==> src/rtl/ucsbece154a_mem_responder_pkg.sv <==
// rtl/ucsbece154a_mem_responder_pkg.sv - shared encodings and constants for the memory responder
package ucsbece154a_mem_responder_pkg;

  // Responder FSM encodings, kept next to the other controller state encodings.
  typedef enum logic [1:0] {
    resp_state_Idle = 2'b00,
    resp_state_Wait = 2'b01,
    resp_state_Resp = 2'b10
  } resp_state_e;

  localparam int MEM_WORD_BYTES = 4;
  localparam int MEM_OFF_W      = $clog2(MEM_WORD_BYTES);
  localparam int MEM_WORD_W     = 32;
  localparam int CNT_W          = 4;

endpackage

==> src/rtl/ucsbece154a_mem_array.sv <==
// rtl/ucsbece154a_mem_array.sv - word array with synchronous write and combinational read
module ucsbece154a_mem_array
  import ucsbece154a_mem_responder_pkg::*;
#(
  parameter int DEPTH_WORDS = 64,
  parameter int IDX_W       = $clog2(DEPTH_WORDS)
) (
  input  logic                  clk,
  input  logic                  we,
  input  logic [IDX_W-1:0]      idx,
  input  logic [MEM_WORD_W-1:0] wd,
  output logic [MEM_WORD_W-1:0] rd
);

  // Contents survive reset on purpose; only the responder FSM is reset.
  logic [MEM_WORD_W-1:0] mem [DEPTH_WORDS];

  // Single write port, committed on the rising edge.
  always_ff @(posedge clk) begin
    if (we) begin
      mem[idx] <= wd;
    end
  end

  assign rd = mem[idx];

endmodule

==> src/rtl/ucsbece154a_mem_responder.sv <==
// rtl/ucsbece154a_mem_responder.sv - single-outstanding memory responder with emulated latency
module ucsbece154a_mem_responder
  import ucsbece154a_mem_responder_pkg::*;
#(
  parameter int DEPTH_WORDS = 64,
  parameter int LATENCY     = 2
) (
  input  logic                  clk,
  input  logic                  reset,
  input  logic                  req_valid_i,
  input  logic                  req_write_i,
  input  logic [31:0]           req_addr_i,
  input  logic [31:0]           req_wdata_i,
  output logic                  req_ready_o,
  output logic                  resp_valid_o,
  output logic [MEM_WORD_W-1:0] resp_rdata_o,
  output logic                  resp_err_o
);

  localparam int IDX_W = $clog2(DEPTH_WORDS);
  localparam logic [CNT_W-1:0] LAT_M1 = CNT_W'(LATENCY - 1);

  resp_state_e             state_q, state_d;
  logic [CNT_W-1:0]        cnt_q, cnt_d;
  logic                    wr_q, wr_d;
  logic [IDX_W-1:0]        idx_q, idx_d;
  logic [MEM_OFF_W-1:0]    off_q, off_d;
  logic [MEM_WORD_W-1:0]   wdata_q, wdata_d;

  logic                    aligned;
  logic                    arr_we;
  logic [MEM_WORD_W-1:0]   arr_rd;

  // Address bits above the array span are ignored so addresses wrap.
  logic unused_addr_hi;
  assign unused_addr_hi = ^req_addr_i[31:IDX_W+MEM_OFF_W];

  assign aligned = (off_q == '0);
  // Writes are driven only from latched state in RESP, so an X on req_valid_i cannot reach the array.
  assign arr_we  = (state_q == resp_state_Resp) && wr_q && aligned;

  ucsbece154a_mem_array #(
    .DEPTH_WORDS (DEPTH_WORDS),
    .IDX_W       (IDX_W)
  ) u_array (
    .clk (clk),
    .we  (arr_we),
    .idx (idx_q),
    .wd  (wdata_q),
    .rd  (arr_rd)
  );

  // State, wait counter and latched request; reset aborts any in-flight access.
  always_ff @(posedge clk or negedge reset) begin
    if (!reset) begin
      state_q <= resp_state_Idle;
      cnt_q   <= '0;
      wr_q    <= 1'b0;
      idx_q   <= '0;
      off_q   <= '0;
      wdata_q <= '0;
    end else begin
      state_q <= state_d;
      cnt_q   <= cnt_d;
      wr_q    <= wr_d;
      idx_q   <= idx_d;
      off_q   <= off_d;
      wdata_q <= wdata_d;
    end
  end

  // Next-state, request capture and response outputs.
  always_comb begin
    state_d      = state_q;
    cnt_d        = cnt_q;
    wr_d         = wr_q;
    idx_d        = idx_q;
    off_d        = off_q;
    wdata_d      = wdata_q;
    req_ready_o  = 1'b0;
    resp_valid_o = 1'b0;
    resp_rdata_o = '0;
    resp_err_o   = 1'b0;

    case (state_q)
      resp_state_Idle: begin
        req_ready_o = 1'b1;
        if (req_valid_i) begin
          wr_d    = req_write_i;
          idx_d   = req_addr_i[IDX_W+MEM_OFF_W-1:MEM_OFF_W];
          off_d   = req_addr_i[MEM_OFF_W-1:0];
          wdata_d = req_wdata_i;
          cnt_d   = LAT_M1;
          state_d = (LATENCY == 1) ? resp_state_Resp : resp_state_Wait;
        end
      end
      resp_state_Wait: begin
        cnt_d = cnt_q - 1'b1;
        // A zero count here is unreachable but must not strand the FSM.
        if (cnt_q <= 1) begin
          cnt_d   = '0;
          state_d = resp_state_Resp;
        end
      end
      resp_state_Resp: begin
        resp_valid_o = 1'b1;
        resp_err_o   = !aligned;
        if (!wr_q && aligned) begin
          resp_rdata_o = arr_rd;
        end
        state_d = resp_state_Idle;
      end
      default: begin
        state_d = resp_state_Idle;
      end
    endcase
  end

endmodule

==> config.mk <==
export PLATFORM = ihp-sg13g2
export DESIGN_NAME = ucsbece154a_mem_responder
export DESIGN_NICKNAME = d
export VERILOG_FILES = /design/src/rtl/ucsbece154a_mem_responder_pkg.sv /design/src/rtl/ucsbece154a_mem_array.sv /design/src/rtl/ucsbece154a_mem_responder.sv
export SDC_FILE = /design/constraint.sdc
export NUM_CORES = 2
export LEC_CHECK = 0
export BUFFER_PORTS_ARGS = -buffer_cell sg13g2_buf_2
export CAP_MARGIN = 0
export CORE_MARGIN = 20
export CORE_UTILIZATION = 45
export CTS_BUF_LIST = sg13g2_buf_16
export CTS_CLUSTER_DIAMETER = 200
export DETAILED_ROUTE_END_ITERATION = 16
export GPL_TIMING_DRIVEN = 0
export PLACE_DENSITY = 0.61
export SLEW_MARGIN = 25
export SYNTH_ARGS = -nofsm -noshare
export SYNTH_HDL_FRONTEND = slang
export SYNTH_HIERARCHICAL = 1
export SYNTH_SLANG_ARGS = --single-unit
==> constraint.sdc <==
create_clock -name clk -period 1.9 [get_ports clk]
set_input_delay 0.285 -clock clk [delete_from_list [all_inputs] [get_ports clk]]
set_output_delay 0.285 -clock clk [all_outputs]
set_load 0.1 [all_outputs]
### Word level (Yosys, flattened, before mapping)

Memory sizes are Yosys's and may differ from the RTL's.
Index checks and enable logic that the tools add are counted.

| storage, ports and cells | value |
|---|---|
| word-level logic and storage cells | 37 |
| input port bits | 68 |
| memories kept | 1 |
| RAM bits | 2048 |
| register bits after elaboration | 47 |
| output and inout bits | 35 |

Memory list:

| memory | depth | width | rd ports | clocked after memory_dff | wr ports | line | RTL |
|---|---|---|---|---|---|---|---|
| u_array.mem | 64 | 32 | 1 | 0 | 1 | ucsbece154a_mem_array.sv:16 | `logic [MEM_WORD_W-1:0] mem [DEPTH_WORDS];` |

| cells by class | value |
|---|---|
| $add $sub $neg | 1 |
| mux-type cells | 13 |
| order comparisons | 1 |
| equality and inequality tests | 4 |
| reduce and logical (&&, ||, !) cells | 11 |

Operators with widths:

| cell | number |
|---|---|
| 32-bit two-way mux | 2 |
| 4-bit two-way mux | 2 |
| 4-bit case mux with 2 select lines | 1 |
| 2-bit AND reduction | 3 |
| 1-bit two-way mux | 5 |
| 4-bit by 1-bit <= comparator with 1-bit output (second input constant) | 1 |
| 2-bit logical NOT | 2 |
| 2-bit two-way mux | 2 |
| 2-bit inequality test (second input constant) | 2 |
| 2-bit case mux with 2 select lines | 1 |
| 4-bit by 1-bit subtractor with 4-bit output (second input constant) | 1 |
| 1-bit logical AND | 3 |
| 2-bit by 1-bit == test with 1-bit output (second input constant) | 1 |
| 2-bit == test (second input constant) | 1 |
| 1-bit logical NOT | 2 |
| 2-bit nonzero test | 1 |

### Logic depth before layout (Yosys ltp)

| logic depth | value |
|---|---|
| depth after elaboration | 5 |
| mapped depth | 12 |
| mapped depth without buffers | 7 |

### Cells and area by module

The synthesis kept the hierarchy.

By module, submodules not included:

| module | area an instance (um2) | sequential area each (um2) | instances | cells each |
|---|---|---|---|---|
| ucsbece154a_mem_array | 177685.0 | 100329.1 | 1 | 7033 |
| ucsbece154a_mem_responder | 3746.7 | 2302.5 | 1 | 157 |

### Worst setup path after synthesis

Ideal clock, no wire load.

| timing | value |
|---|---|
| path type | register -> register |
| start | reg state_q[0] |
| end | mem u_array.mem[48][10] |
| path slack | 55 ps |
| path buffers | 5 |
| library setup time | 122 ps |
| required time | 1778 ps |
| period minus slack after synthesis | 1845 ps |
| arrival time | 1723 ps |
| stages on the path, launching flop included | 13 |
| cell sequence | dfrbpq_1 > nand2b_2 > inv_1 > and3_1 > buf_2 > nor2b_1 > buf_4 > nand2_1 > buf_4 > nor2_1 > buf_2 > buf_8 > mux2_1 |

| on the way | value |
|---|---|
| longest elaborated chain between the ends | 5 |

Ends and longest elaborated chain:

| what | line | RTL |
|---|---|---|
| start, declared | ucsbece154a_mem_responder.sv:23 | `resp_state_e state_q, state_d;` |
| start signal, assigned | ucsbece154a_mem_responder.sv:56 | `state_q <= resp_state_Idle;` |
| start signal, assigned | ucsbece154a_mem_responder.sv:63 | `state_q <= state_d;` |
| 2-bit == test | ucsbece154a_mem_responder.sv:40 | `assign arr_we = (state_q == resp_state_Resp) && wr_q && aligned;` |
| 1-bit logical AND (2 in a row) | ucsbece154a_mem_responder.sv:40 |  |
| named net arr_we | ucsbece154a_mem_responder.sv:31 | `logic arr_we;` |
| 1-bit two-way mux | ucsbece154a_mem_array.sv:20 | `if (we) begin` |
| 1-bit two-way mux (implied by the code) | ucsbece154a_mem_array.sv:21 | `mem[idx] <= wd;` |
| end, declared | ucsbece154a_mem_array.sv:16 |  |

The timed path passes the listed nets, and every way through them passes these cells.

### Worst setup path in the final report

| timing | value |
|---|---|
| start | reg idx_q[1] |
| end | out resp_rdata_o[8] |

| on the way | value |
|---|---|
| longest elaborated chain between the ends | 3 |

Ends and longest elaborated chain:

| what | line | RTL |
|---|---|---|
| start, declared | ucsbece154a_mem_responder.sv:26 | `logic [IDX_W-1:0] idx_q, idx_d;` |
| start signal, assigned | ucsbece154a_mem_responder.sv:66 | `idx_q <= idx_d;` |
| memory read 64 x 32 bit | n/a |  |
| named net arr_rd[8] | ucsbece154a_mem_responder.sv:32 | `logic [MEM_WORD_W-1:0] arr_rd;` |
| 32-bit two-way mux | ucsbece154a_mem_responder.sv:108 | `if (!wr_q && aligned) begin` |
| 32-bit two-way mux | ucsbece154a_mem_responder.sv:85 | `case (state_q)` |
| end, declared | ucsbece154a_mem_responder.sv:16 | `output logic [MEM_WORD_W-1:0] resp_rdata_o,` |

The timed path passes the listed nets, and every way through them passes these cells.

==> results.json <==
{
  "status": "finished, violations left",
  "violations": "fanout limit, setup timing",
  "clkLatencyLatePin_ps": 480,
  "die_area_mm2": 0.456,
  "synthFlopType": "dfrbpq_1",
  "synth_top_area_cell": "dfrbpq_1",
  "setup_slack_ps": -1470,
  "period_needed_ps": 3370,
  "place_ws_ps": -4580,
  "final_cells": 11100,
  "crit_arrival_ps": 3090,
  "grt_max_degree": 17,
  "core_area_mm2": 0.401,
  "rsz0062_at_grt": "true",
  "cp_slowest_cell": "o21ai_1",
  "wl_metal2_mm": 316,
  "worstPathRequired_ps": 1620,
  "cp_num_cells": 12,
  "rrSetupSlack_ps": -10,
  "h-tree-depth": 6,
  "power_mw": 148,
  "synth_warnings": 4,
  "ios": 103,
  "path_delay_family": "buffers and inverters",
  "io_buffer_count": 78,
  "ctsLongestPathBuffers": 4,
  "max_slew.worst_pin.slew_ps": 764,
  "maxCapViolations": 0,
  "drv_slew": 0,
  "route.detailed.drc": 0,
  "grt_usage": 0.239,
  "reg2reg_to": "u_array/mem[23][19]",
  "path_cells": "buf_16 > buf_16 > inv_2 > buf_2 > buf_2 > a221oi_1 > a21oi_1 > o21ai_1 > and4_1 > nand3_1 > and2_2 > buf_16",
  "via_count": 84800,
  "die_x_um": 675,
  "fin_nets": 11100,
  "drtPass1Iterations": 9,
  "yosys_register_bits": 2095,
  "vias_per_cell": 7.64,
  "synth.most_common_cell": "mux2_1",
  "drt_wl_total_mm": 881,
  "hpwl_mm": 676,
  "design_area_mm2": 0.245,
  "fin_crit_sh": 1.77,
  "area_growth_pct": 35.0,
  "slowest_delay_ps": 460,
  "postSynthAreaPerCell_um2": 25.2,
  "drive_above_1_share": 0.181,
  "yosysSeqAreaShare": 0.566,
  "taps": 0,
  "synth_cell_types": 39,
  "min_path_type": "reg -> reg",
  "setup_violations": 42,
  "critPathMaxFanout": 8,
  "hold_depth": 2,
  "placed_cell_area_mm2": 0.202,
  "cts-root-buf": "buf_16",
  "path_class": "reg -> out",
  "path_buf_inv": 6,
  "place_inst": 10000,
  "drt_iter0_markers": 12600,
  "holdCritStartpoint": "cnt_q[3]",
  "clk_pin_slew_ps": 20,
  "postRouteAntennaNets": 0,
  "crit_top_cell": "buf_16",
  "numCtsBuffers": 343,
  "slew_headroom": 0.695,
  "grt_antenna_before_repair": 70,
  "place.gp.congestion": 0.630,
  "pwr_density_cell_mw_per_mm2": 604,
  "ys_top_cells_by_area": "dfrbpq_1 57%, mux2_1 25%, buf_8 3.7%",
  "cts_tree": "done",
  "ff2ff_path_depth": 12,
  "die_h_um": 675,
  "synthTopCellsByCount": "2456 x mux2_1, 2095 x dfrbpq_1, 362 x a22oi_1",
  "endpoint_kind": "output pin",
  "row_count": 167,
  "cts_sinks": 2095,
  "cp-start-kind": "register",
  "min_to": "cnt_q[3]",
  "metal4WireLength_mm": 167,
  "start_util": 0.453,
  "drv_fanout": 17,
  "first_global_vias": 75100,
  "synth_top_area_frac": 0.566,
  "clock_skew_ps": 14.2,
  "final_hold_viol_count": 0,
  "wl_metal3_mm": 364,
  "wl_per_cell_um": 79.5,
  "grt_pass1_wl_mm": 1060,
  "ir_drop_mv": 19.3,
  "grt.overflow.total": 0,
  "max_freq_ghz": 0.297,
  "cellLeakagePower_nw": 12200,
  "r2r-start": "idx_q[0]",
  "synthesis.instances": 7190,
  "mappedNetlistArea_mm2": 0.181
}
[what timing repair did]
| action | CTS | global route |
|---|---|---|
| gates resized for setup | 1806 | 580 |
| setup buffers | 288 | 292 |
| endpoints found under the hold margin | 42 | 0 |
| hold buffers | 44 | 0 |
| endpoints found under the setup margin | 2029 | 1607 |
| cloned | 0 | 0 |
| pin swaps | 209 | 217 |
[worst reg2reg max path, stage by stage, from the launching register on]
cell and delay, ps:
dfrbpq_2 240, buf_16 110, buf_4 100, buf_1 100, buf_8 120, buf_16 120, nand3_1 90, buf_4 150
nor2_1 110, buf_4 170, buf_4 140, buf_4 160, mux2_1 190
[cell families after synthesis]
logic type | share of synthesized area
AND/OR/NAND/NOR | 0.0273
multiplexers | 0.270
AO/OA/AOI/OAI | 0.0644
flip-flops | 0.566
other | 0.0000400
buffers and inverters | 0.0725
[through the flow]
step | setup TNS, ps | hold slack [ps] | util
floorplan | 0 | 254 | -
global placement | -44430 | 276 | 0.492
detailed placement | -1195010 | 296 | 0.505
CTS | -48840 | 174 | 0.589
global route | -55930 | 156 | 0.611
finish | -42480 | 297 | 0.612
[registers in the layout, indices dropped and copies added, names as in the netlist]
register	count
wdata_q	32
off_q	2
u_array/mem	2048
idx_q	6
cnt_q	4
wr_q	1
state_q	2
[layer usage]
metal | track usage | part of all wire | vias to the layer above
Metal5 | 0.0232 | 0.039 | -
Metal4 | 0.117 | 0.19 | 1402
Metal3 | 0.371 | 0.41 | 8184
Metal2 | 0.463 | 0.36 | 41300
Metal1 | - | - | 33900
[final cells by class]
| class | instances | area (µm²) |
|---|---|---|
| fillers | 18300 | 156000 |
| flip-flops and latches | 2095 | 103000 |
| multi-input cells | 4212 | 66200 |
| repair buffers | 1423 | 27000 |
| plain buffers | 850 | 17300 |
| clock buffers | 361 | 16400 |
| tie cells | 2048 | 14900 |
| diodes | 87 | 474 |
| inverters | 13 | 74.4 |
| clock inverters | 1 | 5.44 |
[report_power, final]
part | switching (mW) | total (mW) | internal [mW]
Sequential | 0.600 | 62.5 | 61.9
Clock | 14.9 | 42.6 | 27.7
Combinational | 27.7 | 42.9 | 15.2
Total | 43.2 | 148 | 105
[worst max-delay path by stage]
stage          slack [ps]                  end       start
2_1_floorplan          50  u_array/mem[48][10]  state_q[0]
4_1_cts             -1700     resp_rdata_o[12]    idx_q[2]
3_3_place_gp        -1350      resp_rdata_o[7]    idx_q[2]
6_report            -1470      resp_rdata_o[8]    idx_q[1]
5_1_grt             -1680      resp_rdata_o[7]    idx_q[0]
3_5_place_dp        -4580      resp_rdata_o[7]    idx_q[2]
[placed cells by master, fill, tap and decap left out, types with 4 or more instances in the layout]
cell type | Yosys | final
mux2_1 | 2456 | 2446
dfrbpq_1 | 2095 | 2090
tiehi | 1 | 2048
buf_16 | 12 | 781
buf_1 | 262 | 767
buf_8 | 283 | 552
a22oi_1 | 362 | 362
buf_4 | 208 | 284
o21ai_1 | 257 | 257
a221oi_1 | 221 | 221
buf_2 | 104 | 206
a21oi_1 | 199 | 158
nor2_1 | 186 | 123
mux4_1 | 116 | 116
antennanp | 0 | 87
nand2b_1 | 82 | 81
nand2_1 | 80 | 68
nor2_2 | 2 | 65
and2_1 | 72 | 56
dlygate4sd3_1 | 0 | 44
nand3_1 | 43 | 43
a21oi_2 | 0 | 41
a21o_1 | 33 | 33
or4_1 | 20 | 20
nand4_1 | 18 | 18
and2_2 | 0 | 16
or2_1 | 15 | 15
nand2_2 | 1 | 13
inv_1 | 12 | 12
mux2_2 | 1 | 11
nor2b_1 | 12 | 9
and3_1 | 9 | 8
nor2b_2 | 4 | 7
dfrbpq_2 | 0 | 5
and4_1 | 6 | 5
nor3_1 | 7 | 4
nor3_2 | 1 | 4
Note: power is estimated with default switching activity, not from simulation.
